[src/rtl/btle_whiten_ctrl_if.sv]
// Serial bit-stream links of the whitening controller:
// upstream bits, scramble_core hookup and downstream bits.
interface btle_whiten_ctrl_if #(
   parameter int CHANNEL_NUMBER_BIT_WIDTH = 6
);
   logic                                bit_in;
   logic                                bit_in_valid;
   logic                                bit_in_ready;
   logic [CHANNEL_NUMBER_BIT_WIDTH-1:0] scr_channel_number;
   logic                                scr_channel_number_load;
   logic                                scr_data_in;
   logic                                scr_data_in_valid;
   logic                                scr_data_out;
   logic                                scr_data_out_valid;
   logic                                bit_out;
   logic                                bit_out_valid;

   modport master (
      input  bit_in,
      input  bit_in_valid,
      output bit_in_ready,
      output scr_channel_number,
      output scr_channel_number_load,
      output scr_data_in,
      output scr_data_in_valid,
      input  scr_data_out,
      input  scr_data_out_valid,
      output bit_out,
      output bit_out_valid
   );

   modport slave (
      output bit_in,
      output bit_in_valid,
      input  bit_in_ready,
      input  scr_channel_number,
      input  scr_channel_number_load,
      input  scr_data_in,
      input  scr_data_in_valid,
      output scr_data_out,
      output scr_data_out_valid,
      input  bit_out,
      input  bit_out_valid
   );
endinterface

[src/rtl/btle_whiten_ctrl.sv]
// BLE packet whitening sequencer: preamble/AA pass raw,
// header, payload and CRC are routed through scramble_core.
module btle_whiten_ctrl #(
   parameter int CHANNEL_NUMBER_BIT_WIDTH = 6,
   parameter int LEN_BIT_WIDTH            = 8,
   parameter int RAW_BITS                 = 40,
   parameter int HDR_BITS                 = 16,
   parameter int CRC_BITS                 = 24
) (
   input  logic                                clk,
   input  logic                                rst,
   input  logic                                start,
   input  logic                                abort,
   input  logic [CHANNEL_NUMBER_BIT_WIDTH-1:0] channel_number,
   input  logic [LEN_BIT_WIDTH-1:0]            pdu_len,
   output logic                                busy,
   output logic                                done,
   btle_whiten_ctrl_if.master                  bus
);
   localparam int CW = LEN_BIT_WIDTH + 4;
   localparam logic [CW-1:0] RAW_LAST = CW'(RAW_BITS - 1);

   typedef enum logic [2:0] {
      S_IDLE,
      S_LOAD,
      S_RAW,
      S_WHITEN,
      S_DRAIN
   } state_e;

   state_e                              state_q;
   logic [CW-1:0]                       cnt_q;
   logic [CW-1:0]                       tot_q;
   logic [CW-1:0]                       tot_d;
   logic [CW-1:0]                       cnt_d;
   logic [CHANNEL_NUMBER_BIT_WIDTH-1:0] ch_q;
   logic                                busy_q;
   logic                                done_q;
   logic                                bit_q;
   logic                                vld_q;
   logic                                in_raw;
   logic                                in_white;
   logic                                accept;

   assign in_raw   = (state_q == S_RAW);
   assign in_white = (state_q == S_WHITEN);
   assign accept   = bus.bit_in_valid & bus.bit_in_ready;
   assign tot_d    = CW'(HDR_BITS + CRC_BITS) + (CW'(pdu_len) << 3);
   assign cnt_d    = cnt_q + CW'(1);

   assign bus.bit_in_ready            = in_raw | in_white;
   assign bus.scr_channel_number_load = (state_q == S_LOAD);
   assign bus.scr_channel_number      = ch_q;
   assign bus.scr_data_in             = bus.bit_in;
   assign bus.scr_data_in_valid       = accept & in_white;
   assign bus.bit_out                 = bit_q;
   assign bus.bit_out_valid           = vld_q;
   assign busy                        = busy_q;
   assign done                        = done_q;

   always_ff @(posedge clk) begin
      if (rst) begin
         state_q <= S_IDLE;
         cnt_q   <= '0;
         tot_q   <= '0;
         ch_q    <= '0;
         busy_q  <= 1'b0;
         done_q  <= 1'b0;
         bit_q   <= 1'b0;
         vld_q   <= 1'b0;
      end else begin
         done_q <= 1'b0;
         vld_q  <= 1'b0;
         if (abort && state_q != S_IDLE) begin
            // in-flight core output is dropped with the packet
            state_q <= S_IDLE;
            busy_q  <= 1'b0;
            cnt_q   <= '0;
         end else begin
            unique case (state_q)
               S_IDLE: begin
                  if (start) begin
                     ch_q    <= channel_number;
                     tot_q   <= tot_d;
                     busy_q  <= 1'b1;
                     state_q <= S_LOAD;
                  end
               end
               S_LOAD: begin
                  cnt_q   <= '0;
                  state_q <= S_RAW;
               end
               S_RAW: begin
                  if (accept) begin
                     bit_q <= bus.bit_in;
                     vld_q <= 1'b1;
                     if (cnt_q == RAW_LAST) begin
                        cnt_q   <= '0;
                        state_q <= S_WHITEN;
                     end else begin
                        cnt_q <= cnt_d;
                     end
                  end
               end
               S_WHITEN: begin
                  if (bus.scr_data_out_valid) begin
                     bit_q <= bus.scr_data_out;
                     vld_q <= 1'b1;
                  end
                  if (accept) begin
                     cnt_q <= cnt_d;
                     if (cnt_q == tot_q - CW'(1)) begin
                        state_q <= S_DRAIN;
                     end
                  end
               end
               S_DRAIN: begin
                  bit_q   <= bus.scr_data_out;
                  vld_q   <= 1'b1;
                  done_q  <= 1'b1;
                  busy_q  <= 1'b0;
                  cnt_q   <= '0;
                  state_q <= S_IDLE;
               end
               default: state_q <= S_IDLE;
            endcase
         end
      end
   end
endmodule

[src/flat_wrapper.sv]
// flat-port wrapper written by rule: the top's interface ports become plain ports
module btle_whiten_ctrl_flat 
#(
   parameter int CHANNEL_NUMBER_BIT_WIDTH = 6,
   parameter int LEN_BIT_WIDTH            = 8,
   parameter int RAW_BITS                 = 40,
   parameter int HDR_BITS                 = 16,
   parameter int CRC_BITS                 = 24
)
  (clk, rst, start, abort, channel_number, pdu_len, busy, done, bus_bit_in, bus_bit_in_valid, bus_bit_in_ready, bus_scr_channel_number, bus_scr_channel_number_load, bus_scr_data_in, bus_scr_data_in_valid, bus_scr_data_out, bus_scr_data_out_valid, bus_bit_out, bus_bit_out_valid);
  btle_whiten_ctrl_if #(.CHANNEL_NUMBER_BIT_WIDTH(CHANNEL_NUMBER_BIT_WIDTH)) bus_i ();
  input  logic clk;
  input  logic rst;
  input  logic start;
  input  logic abort;
  input  logic [CHANNEL_NUMBER_BIT_WIDTH-1:0] channel_number;
  input  logic [LEN_BIT_WIDTH-1:0] pdu_len;
  output logic busy;
  output logic done;
  input wire logic [$bits(bus_i.bit_in)-1:0] bus_bit_in;
  input wire logic [$bits(bus_i.bit_in_valid)-1:0] bus_bit_in_valid;
  output wire logic [$bits(bus_i.bit_in_ready)-1:0] bus_bit_in_ready;
  output wire logic [$bits(bus_i.scr_channel_number)-1:0] bus_scr_channel_number;
  output wire logic [$bits(bus_i.scr_channel_number_load)-1:0] bus_scr_channel_number_load;
  output wire logic [$bits(bus_i.scr_data_in)-1:0] bus_scr_data_in;
  output wire logic [$bits(bus_i.scr_data_in_valid)-1:0] bus_scr_data_in_valid;
  input wire logic [$bits(bus_i.scr_data_out)-1:0] bus_scr_data_out;
  input wire logic [$bits(bus_i.scr_data_out_valid)-1:0] bus_scr_data_out_valid;
  output wire logic [$bits(bus_i.bit_out)-1:0] bus_bit_out;
  output wire logic [$bits(bus_i.bit_out_valid)-1:0] bus_bit_out_valid;
  assign bus_i.bit_in = bus_bit_in;
  assign bus_i.bit_in_valid = bus_bit_in_valid;
  assign bus_bit_in_ready = bus_i.bit_in_ready;
  assign bus_scr_channel_number = bus_i.scr_channel_number;
  assign bus_scr_channel_number_load = bus_i.scr_channel_number_load;
  assign bus_scr_data_in = bus_i.scr_data_in;
  assign bus_scr_data_in_valid = bus_i.scr_data_in_valid;
  assign bus_i.scr_data_out = bus_scr_data_out;
  assign bus_i.scr_data_out_valid = bus_scr_data_out_valid;
  assign bus_bit_out = bus_i.bit_out;
  assign bus_bit_out_valid = bus_i.bit_out_valid;
  btle_whiten_ctrl #(.CHANNEL_NUMBER_BIT_WIDTH(CHANNEL_NUMBER_BIT_WIDTH), .LEN_BIT_WIDTH(LEN_BIT_WIDTH), .RAW_BITS(RAW_BITS), .HDR_BITS(HDR_BITS), .CRC_BITS(CRC_BITS)) u_core (.clk(clk), .rst(rst), .start(start), .abort(abort), .channel_number(channel_number), .pdu_len(pdu_len), .busy(busy), .done(done), .bus(bus_i));
endmodule
[config.mk]
export PLATFORM = asap7
export DESIGN_NAME = btle_whiten_ctrl_flat
export DESIGN_NICKNAME = d
export VERILOG_FILES = /design/src/rtl/btle_whiten_ctrl_if.sv /design/src/rtl/btle_whiten_ctrl.sv /design/src/flat_wrapper.sv
export SDC_FILE = /design/constraint.sdc
export NUM_CORES = 1
export LEC_CHECK = 0
export BUFFER_PORTS_ARGS = -buffer_cell BUFx2_ASAP7_75t_R
export CAP_MARGIN = 10
export CELL_PAD_IN_SITES_DETAIL_PLACEMENT = 1
export CELL_PAD_IN_SITES_GLOBAL_PLACEMENT = 2
export CORE_ASPECT_RATIO = 1.1
export CORE_MARGIN = 1.5
export CORE_UTILIZATION = 37
export CORNER = WC
export CTS_CLUSTER_DIAMETER = 5
export DETAILED_ROUTE_END_ITERATION = 16
export PLACE_DENSITY = 0.86
export SLEW_MARGIN = 20
export SYNTH_ARGS = -nofsm -noshare
export SYNTH_HDL_FRONTEND = slang
export SYNTH_SLANG_ARGS = --single-unit
[constraint.sdc]
# times in ps, capacitances in fF
create_clock -name clk -period 560 [get_ports clk]
set_input_delay 84 -clock clk [delete_from_list [all_inputs] [get_ports clk]]
set_output_delay 84 -clock clk [all_outputs]
set_load 2 [all_outputs]
==> metrics.yaml, run 1 <==
status: "finished clean"
ff2ff_path_depth: 6
fin_crit_sh_pct: 85.7
cap_violations: 0
ys_ff_latch: 34
p_leak_nw: 441
ys_seq_area_share_pct: 30.3
htreeDepth: 2
regToRegSetupSlack_ps: 93
portBuffers: 35
syn_nets: 288
synthSimpleGateAreaFrac_pct: 27.6
crit_path_start_kind: "flip-flop"
fin_tns_setup_ps: 0
track_usage_pct: 4.94
rows: 36
dieHeight_um: 12.9
critPathKind: "flip-flop to primary output"
syn_area_um2: 32.7
synth_comb_area_leader: "simple AND/OR/NAND/NOR gates"
drt_iter0_drc: 49
max-vdd-ir-drop_v: 0.00161
gp_congestion: 0.535
cts_max_path_buffers: 2
cts_setup_buffers: 0
clk_pin_slew_worst_paths_ps: 57
clock.fmax_mhz: 2080
finalNonFillerCells: 353
cp.depth: 3
avgSynthCellArea_um2: 0.123
skew_ps: 8.50
synth_xor_area_share_pct: 11.3
grt_pass1_wl_um: 991
wirelength_m2_um: 254
power.density_nw_per_um2: 7030
clkSinkCount: 34
crit_end: "bus_scr_data_in_valid"
r2r-start: "u_core.cnt_q[0]"
dr_wl_m4_um: 42
crit_path_end_kind: "primary output"
worstMarginPinSlew_ps: 203
cts_tree: "done"
hold_viol: 0
firstDrtPassIters: 2
synth_cells: 266
ant_nets: 0
grt_max_degree: 18
arrival_ps: 396
wl_um: 598
fillers: 578
place_hpwl_um: 468
wire_per_inst_um: 1.69
numCtsBuffers: 5
cts-resized-gates: 0
rr_endpoint: "u_core.cnt_q[9]"
critPathMaxStageDelay_ps: 149
num-nets-final: 302
clkLatencyLatePin_ps: 80
fp.dieArea_um2: 154
min_period_ps: 480
start_util_pct: 37.8
hold_buffers: 0
vias: 2235
slowest_stage: "DFFHQNx1"
drive_gt1_share_pct: 44.8
coreArea_um2: 86.6
setup_violations: 0
yosysWarnings: 1
slew-limit-headroom_pct: 36.6
slew_violations: 0
synth-async-reset-ratio_pct: 0
drc_errors: 0
crit_path_start: "u_core.state_q[2]"
clockRootBuffer: "BUFx2"
grt_pass1_vias: 2080
syn_to_final_growth_pct: 11.5
die_w_um: 12.0
crit_path_max_fanout: 13
cpLargestDelayFamily: "flip-flops"
io_pins: 36
synth_cell_type_count: 36
dpl.cell_count: 345
grt_setup_unrepaired: "false"
num_antenna_cells: 0
crit_chain: "AND2x2 > AND3x1 > BUFx2"
worstHoldPathType: "primary input to flip-flop"
routed_via_density: 6.33
synth-compound-area-share_pct: 20.3
m3_length_um: 281
worst-path-buf-inv: 1
grt_remaining_overflow: 0
synth_flop_cell: "DFFHQNx1"
synth_fa_ha_area_share_pct: 0
required_ps: 476
## metal layers
| layer | GRT usage (%) | vias up | part of all wire, % |
|---|---|---|---|
| M7 | 0 | - | 0 |
| M3 | 9.09 | 79 | 47 |
| M1 | - | 913 | - |
| M5 | 1.39 | 0 | 3.2 |
| M6 | 0 | 0 | 0 |
| M4 | 2.53 | 24 | 7.0 |
| M2 | 11.3 | 1219 | 42 |
## cells in the final DEF, fill, tap and decap left out, types with 2 or more instances in the layout
master,n
AND4x1,4
OR5x1,2
AO21x1,18
OAI21x1,5
NOR3x1,2
INVx1,23
AND5x1,2
XOR2x2,8
OA211x2,16
INVx2,2
AND3x1,17
OR3x1,10
AOI21x1,5
DFFHQNx1,34
AOI211x1,2
BUFx24,2
OR4x2,2
NOR2x1,6
BUFx2,41
AND3x2,2
OA21x2,10
AND2x2,14
NAND2x1,19
OR2x2,11
XNOR2x2,14
## worst min-delay path by stage
stage,slack (ps),startpoint,endpoint,cells after the start
2_1_floorplan,82,u_core.cnt_q[2],u_core.cnt_q[2],1
3_3_place_gp,88,u_core.cnt_q[2],u_core.cnt_q[2],1
3_5_place_dp,87,u_core.cnt_q[2],u_core.cnt_q[2],1
4_1_cts,31,rst,u_core.bus.bit_out_valid,2
5_1_grt,25,rst,u_core.bus.bit_out_valid,2
6_report,34,rst,u_core.tot_q[5],2
## layout make-up
class                   count  area (um^2)  area share, %
clock buffers               7         1.24           3.40
clock inverters             1       0.0729          0.200
inverters                  25         1.12           3.08
multi-input cells         178         19.4           53.2
flip-flops and latches     34         9.91           27.2
well taps                  72         2.10           5.76
repair buffers             36         2.62           7.20
## flip-flops by register name, summed over array words and instances (netlist names)
name and count:
u_core.bus.bit_out 1, u_core.bus.bit_out_valid 1, u_core.bus.scr_channel_number 6, u_core.busy 1
u_core.cnt_q 12, u_core.done 1, u_core.state_q 3, u_core.tot_q 9
## synth_stat cells, types with 2 or more instances
cell type	count	area, um^2
DFFHQNx1	34	9.91
BUFx2	24	1.75
INVx1	23	1.01
NAND2x1	19	1.66
AO21x1	18	1.57
AND3x1	17	1.49
OA211x2	16	1.87
AND2x2	14	1.22
XNOR2x2	14	2.25
OR2x2	11	0.962
OA21x2	10	1.02
OR3x1	10	0.875
XOR2x2	8	1.28
NOR2x1	6	0.525
AOI21x1	5	0.583
OAI21x1	5	0.583
AND4x1	4	0.408
BUFx3	3	0.262
AND3x2	2	0.204
AND5x1	2	0.233
AOI211x1	2	0.350
INVx2	2	0.117
NOR3x1	2	0.321
OR4x2	2	0.233
OR5x1	2	0.233
## kinds of logic after synthesis
logic type | count (synthesis)
xor gates and xnor gates | 23
and+or+nand+nor | 95
buffers and inverters | 54
AOI/OAI and AO/OA | 60
DFF | 34
## per-stage QoR
step	hold WS (ps)	total power, mW	utilization, %	cell area, um^2	worst slack, ps
4_1_cts	31.4	0.258	42.1	36.5	75.5
3_5_place_dp	87.3	0.202	40.6	35.2	99.2
3_3_place_gp	87.9	0.202	40.6	35.2	106
2_1_floorplan	82.0	0.194	-	32.7	120
6_report	33.9	0.256	42.1	36.5	80.0
5_1_grt	24.5	0.267	42.1	36.5	52.7
## where the power goes
| group | switching [mW] | leakage [nW] | internal [mW] | total (mW) |
|---|---|---|---|---|
| Combinational | 0.0577 | 325 | 0.0588 | 0.117 |
| Clock | 0.0210 | 25.6 | 0.0357 | 0.0567 |
| Sequential | 0.0100 | 90.2 | 0.0726 | 0.0828 |
(Power assumes the default switching activity.)
==> inputs of run 2 (changes only) <==
clock period = 460 ps   (was 560 ps; I/O delays follow)
==> run 2 against run 1 <==
Clock power shrank 7.8%; register-to-register slack worse by 65 ps; first-iteration DRC count is 2.0% lower; sequential power up 20%; final area up 3.1%; combinational power is 32% higher; total power grew 19%; clock skew is 0.28 ps lower; critical path type unchanged; via count rose by 1.6%.
==> metrics.yaml, run 2 (synthesis results as in run 1) <==
status: "finished clean"  # unchanged
vias: 2271  # was 2235
grt_pass1_wl_um: 1010  # was 991 um
p_leak_nw: 460  # was 441 nW
m3_length_um: 293  # was 281 um
worst-path-buf-inv: 2  # was 1
grt_pass1_vias: 2280  # was 2080
fin_tns_setup_ps: 0  # unchanged
design_area_um2: 37.6  # was 36.5 um^2
p_int_mw: 0.196  # was 0.167 mW
num_antenna_cells: 0  # unchanged
clkLatencyLatePin_ps: 79  # was 80 ps
holdCritStartpoint: "rst"  # unchanged
coreArea_um2: 86.6  # unchanged
grt_remaining_overflow: 0  # unchanged
cap_violations: 0  # unchanged
seqPwrFrac_pct: 32.3  # about the same
crit_path_start: "u_core.state_q[1]"  # was u_core.state_q[2]
power_switching_mw: 0.109  # was 0.0887 mW
grt_max_degree: 16  # was 18
clockRootBuffer: "BUFx2"  # unchanged
place_hpwl_um: 492  # was 468 um
max-vdd-ir-drop_v: 0.00212  # was 0.00161 V
start_util_pct: 37.8  # unchanged
pwr-share-comb_pct: 50.6  # was 45.6%
routed_via_density: 6.10  # was 6.33
required_ps: 391  # was 476 ps
worstHoldPathType: "primary input to flip-flop"  # unchanged
crit_chain: "INVx2 > AND2x2 > AND3x1 > BUFx2"  # was AND2x2 > AND3x1 > BUFx2
syn_to_final_growth_pct: 14.9  # was 11.5%
num-nets-final: 321  # was 302
clkSinkCount: 34  # unchanged
p_sw_share_pct: 35.7  # was 34.6%
track_usage_pct: 5.06  # was 4.94%
largest_reg_flops: 12  # unchanged
rows: 36  # unchanged
slowest_stage: "DFFHQNx1"  # unchanged
slew_violations: 0  # unchanged
crit_path_max_fanout: 7  # was 13
skew_ps: 8.22  # was 8.50 ps
dr.max_layer_used: "M5"  # unchanged
drc_errors: 0  # unchanged
grt_setup_unrepaired: "false"  # unchanged
htreeDepth: 2  # unchanged
arrival_ps: 369  # was 396 ps
critPathMaxStageDelay_ps: 115  # was 149 ps
ant_nets: 0  # unchanged
slew-limit-headroom_pct: 43.9  # was 36.6%
crit_path_start_kind: "flip-flop"  # unchanged
wirelength_m2_um: 259  # was 254 um
setup_violations: 0  # unchanged
fp.dieArea_um2: 154  # unchanged
portBuffers: 35  # unchanged
final_cell_mix: "59 x BUFx2, 33 x DFFHQNx1, 23 x INVx1, 19 x NAND2x1, 18 x AO21x1"  # was 41 x BUFx2, 34 x DFFHQNx1, 23 x INVx1, 19 x NAND2x1, 18 x AO21x1
numCtsBuffers: 5  # unchanged
power.density_nw_per_um2: 8150  # was 7030 nW/um^2
hold_viol: 0  # unchanged
worstMarginPinSlew_ps: 180  # was 203 ps
clockPowerShare_pct: 17.1  # was 22.1%
firstDrtPassIters: 4  # was 2
cpLargestDelayFamily: "flip-flops"  # unchanged
clk_pin_slew_worst_paths_ps: 52  # was 57 ps
gp_congestion: 0.536  # was 0.535
crit_path_end_kind: "primary output"  # unchanged
layout_commonest_cell: "BUFx2"  # unchanged
top_register: "u_core.cnt_q"  # unchanged
critPathKind: "flip-flop to primary output"  # unchanged
cts_tree: "done"  # unchanged
io_pins: 36  # unchanged
place_area_um2: 36.1  # was 35.2 um^2
dr_wl_m4_um: 40  # was 42 um
drive_gt1_share_pct: 48.7  # was 44.8%
cts_max_path_buffers: 2  # unchanged
clock.fmax_mhz: 2280
power.total_mw: 0.306  # was 0.256 mW
drt_iter0_drc: 48  # was 49
r2r-start: "u_core.tot_q[3]"  # was u_core.cnt_q[0]
wl_um: 617  # was 598 um
wire_per_inst_um: 1.66  # was 1.69 um
die_w_um: 12.0  # unchanged
fin_crit_sh_pct: 95.3
dieHeight_um: 12.9  # unchanged
min_period_ps: 438
[run 2: layout make-up]
class | instances | area [um^2]
clock buffers | 7 | 0.875
fillers | 581 | 49.0
well taps | 72 | 2.10
clock inverters | 1 | 0.0729
repair buffers | 55 | 4.10
inverters | 25 | 1.12
multi-input cells | 178 | 19.4
flip-flops and latches | 34 | 9.93
[run 2: repair_timing]
item | CTS | global route
endpoints found under the hold margin | 0 | 0
setup buffers | 1 | 6
gates resized for setup | 0 | 1
setup endpoints to repair | 1 | 2
hold buffers | 0 | 0
[run 2: path summary, 6_finish.rpt]
| kind | endpoint | slack (ps) | cells past startpoint |
|---|---|---|---|
| worst max-delay path | bus_scr_data_in_valid | 22 | 4 |
| worst min-delay path | u_core.tot_q[5] | 18 | 2 |
| worst max register to register | u_core.state_q[2] | 28 | 6 |
| worst min register to register | u_core.cnt_q[2] | 85 | 1 |
[run 2: power by group through the flow]
| stage | combinational (mW) | sequential (mW) | clock [mW] |
|---|---|---|---|
| 5_1_grt | 0.164 | 0.100 | 0.0555 |
| 3_5_place_dp | 0.148 | 0.104 | 0 |
| 4_1_cts | 0.149 | 0.101 | 0.0531 |
| 3_3_place_gp | 0.147 | 0.104 | 0 |
| 6_report | 0.155 | 0.0990 | 0.0523 |
| 2_1_floorplan | 0.138 | 0.0982 | 0 |
[run 2: per-layer routing]
metal	vias to the layer above	track usage, %
M7	-	0
M6	0	0
M1	951	-
M5	0	1.49
M2	1228	10.7
M4	24	2.26
M3	68	10.2
[run 2: worst reg2reg max path, stage by stage, from the launching register on]
cell and delay [ps]:
DFFHQNx1 116, AND4x1 62, XNOR2x2 58, OR4x2 69, INVx1 15, AND5x1 53, AND3x1 37
[run 2: through the flow]
step	setup WS, ps	utilization (%)	std cells	hold slack [ps]
2_1_floorplan	19.6	-	266	82.0
3_3_place_gp	43.0	41.7	357	84.9
3_5_place_dp	37.2	41.7	357	85.7
4_1_cts	7.22	42.9	366	16.9
5_1_grt	2.10	43.4	372	15.1
6_report	21.7	43.4	372	17.5
==> inputs of run 3 (changes only) <==
CTS_BUF_LIST = BUFx16f_ASAP7_75t_R   (was unset)
SKIP_LAST_GASP = 1   (was unset)
clock period = 490 ps   (was 460 ps; I/O delays follow)
==> run 3 against run 2 <==
Routed wire length down 0.49%; first-iteration DRC count increased by 38%; cell count decreased by 3.5%; combinational power fell by 12%; total power rose by 3.5%; sequential share of layout area rose by 0.095 points; via count fell by 1.8%; final area is 0.50% lower; critical path type unchanged.
==> metrics.yaml, run 3 (synthesis results as in run 1) <==
p_leak_nw: 462  # was 460 nW
crit_end: "bus_scr_data_in_valid"  # unchanged
power.density_nw_per_um2: 8480  # was 8150 nW/um^2
slowest_stage: "DFFHQNx1"  # unchanged
drive_gt1_share_pct: 46.0  # was 48.7%
routed_via_density: 6.21  # was 6.10
rr_endpoint: "u_core.state_q[1]"  # was u_core.state_q[2]
skew_ps: 3.11  # was 8.22 ps
dieHeight_um: 12.9  # unchanged
required_ps: 417  # was 391 ps
slew-limit-headroom_pct: 35.2  # was 43.9%
place_hpwl_um: 486  # was 492 um
crit_path_start_kind: "flip-flop"  # unchanged
r2r-start: "u_core.tot_q[3]"  # unchanged
slew_violations: 0  # unchanged
crit_path_end_kind: "primary output"  # unchanged
vias: 2230  # was 2271
fp.dieArea_um2: 154  # unchanged
clkSinkCount: 34  # unchanged
ff2ff_path_depth: 6  # unchanged
htreeDepth: 2  # unchanged
largest_reg_flops: 12  # unchanged
worstHoldPathType: "primary input to flip-flop"  # unchanged
clkLatencyLatePin_ps: 55  # was 79 ps
grt_pass1_vias: 2220  # was 2280
clk_pin_slew_worst_paths_ps: 15  # was 52 ps
crit_path_max_fanout: 9  # was 7
wirelength_m2_um: 255  # was 259 um
grt_remaining_overflow: 0  # unchanged
critPathMaxStageDelay_ps: 97  # was 115 ps
crit_top_cell: "BUFx2"
arrival_ps: 364  # was 369 ps
fillers: 572  # was 581
power.total_mw: 0.317  # was 0.306 mW
clockRootBuffer: "BUFx16f"  # was BUFx2
top_register: "u_core.cnt_q"  # unchanged
setup_violations: 0  # unchanged
start_util_pct: 37.8  # unchanged
worstMarginPinSlew_ps: 208  # was 180 ps
hold_viol: 0  # unchanged
wl_um: 614  # was 617 um
gp_congestion: 0.547  # was 0.536
hold_buffers: 0  # unchanged
clock.fmax_mhz: 2280
max-vdd-ir-drop_v: 0.00223  # was 0.00212 V
regToRegSetupSlack_ps: 63  # was 28 ps
drc_errors: 0  # unchanged
ant_nets: 0  # unchanged
dr_wl_m4_um: 43  # was 40 um
cts_tree: "done"  # unchanged
min_period_ps: 438
cap_violations: 0  # unchanged
m3_length_um: 292  # was 293 um
cts_max_path_buffers: 2  # unchanged
grt_max_degree: 18  # was 16
grt_pass1_wl_um: 1000  # was 1010 um
numCtsBuffers: 5  # unchanged
cts_setup_buffers: 0  # was 1
crit_path_start: "u_core.state_q[2]"  # was u_core.state_q[1]
rows: 36  # unchanged
die_w_um: 12.0  # unchanged
track_usage_pct: 5.02  # was 5.06%
num-nets-final: 308  # was 321
num_antenna_cells: 0  # unchanged
fin_tns_setup_ps: 0  # unchanged
status: "finished clean"  # unchanged
crit_chain: "BUFx2 > AND2x2 > AND3x1 > BUFx2"  # was INVx2 > AND2x2 > AND3x1 > BUFx2
cts-resized-gates: 0  # unchanged
firstDrtPassIters: 3  # was 4
syn_to_final_growth_pct: 14.4  # was 14.9%
fin_crit_sh_pct: 89.4
wire_per_inst_um: 1.71  # was 1.66 um
coreArea_um2: 86.6  # unchanged
portBuffers: 35  # unchanged
final_cell_mix: "42 x BUFx2, 34 x DFFHQNx1, 23 x INVx1, 19 x NAND2x1, 18 x AO21x1"  # was 59 x BUFx2, 33 x DFFHQNx1, 23 x INVx1, 19 x NAND2x1, 18 x AO21x1
critPathKind: "flip-flop to primary output"  # unchanged
drt_iter0_drc: 66  # was 48
layout_commonest_cell: "BUFx2"  # unchanged
io_pins: 36  # unchanged
grt_setup_unrepaired: "false"  # unchanged
[run 3: worst max-delay path, delay by kind of cell, from the launching register on]
kind                   cells  cell delay, ps
buffers and inverters      2              98
DFF                        1              97
and+or+nand+nor            2             113
[run 3: worst min-delay path by stage]
| stage | start | to | slack [ps] | cells after the start |
|---|---|---|---|---|
| after floorplan | u_core.cnt_q[2] | u_core.cnt_q[2] | 82 | 1 |
| after global placement | u_core.cnt_q[2] | u_core.cnt_q[2] | 89 | 1 |
| after detailed placement | u_core.cnt_q[2] | u_core.cnt_q[2] | 88 | 1 |
| after CTS | rst | u_core.tot_q[5] | 58 | 2 |
| after global routing | rst | u_core.tot_q[5] | 59 | 2 |
| final | rst | u_core.tot_q[5] | 58 | 2 |
[run 3: area by class of cell]
cell class / count / area [um^2] / share of cell area, %
timing repair buffer: 42 / 3.06 / 8.19
clock inverter: 3 / 0.204 / 0.546
multi-input combinational: 178 / 19.4 / 51.9
tap: 72 / 2.10 / 5.61
sequential: 34 / 9.91 / 26.5
inverter: 25 / 1.12 / 3.00
clock buffer: 5 / 1.60 / 4.29
[run 3: routing by layer]
metal	track usage (%)	share of wire, %
M2	11.3	42
M5	1.36	3.6
M7	0	0
M3	9.63	48
M6	0	0
M4	2.32	7.0
[run 3: through the flow]
stage	utilization [%]	hold slack (ps)	instances	cell area, um^2	setup slack [ps]
2_1_floorplan	-	82.0	266	32.7	49.6
3_3_place_gp	41.1	88.7	351	35.6	72.4
3_5_place_dp	41.1	87.9	351	35.6	66.6
4_1_cts	43.2	58.3	359	37.4	51.8
5_1_grt	43.2	58.8	359	37.4	39.2
6_report	43.2	57.8	359	37.4	52.0
[run 3: power by group]
group	switching [mW]	internal (mW)
registers	0.0109	0.0844
logic	0.0677	0.0687
clock network	0.0282	0.0566
total	0.107	0.210
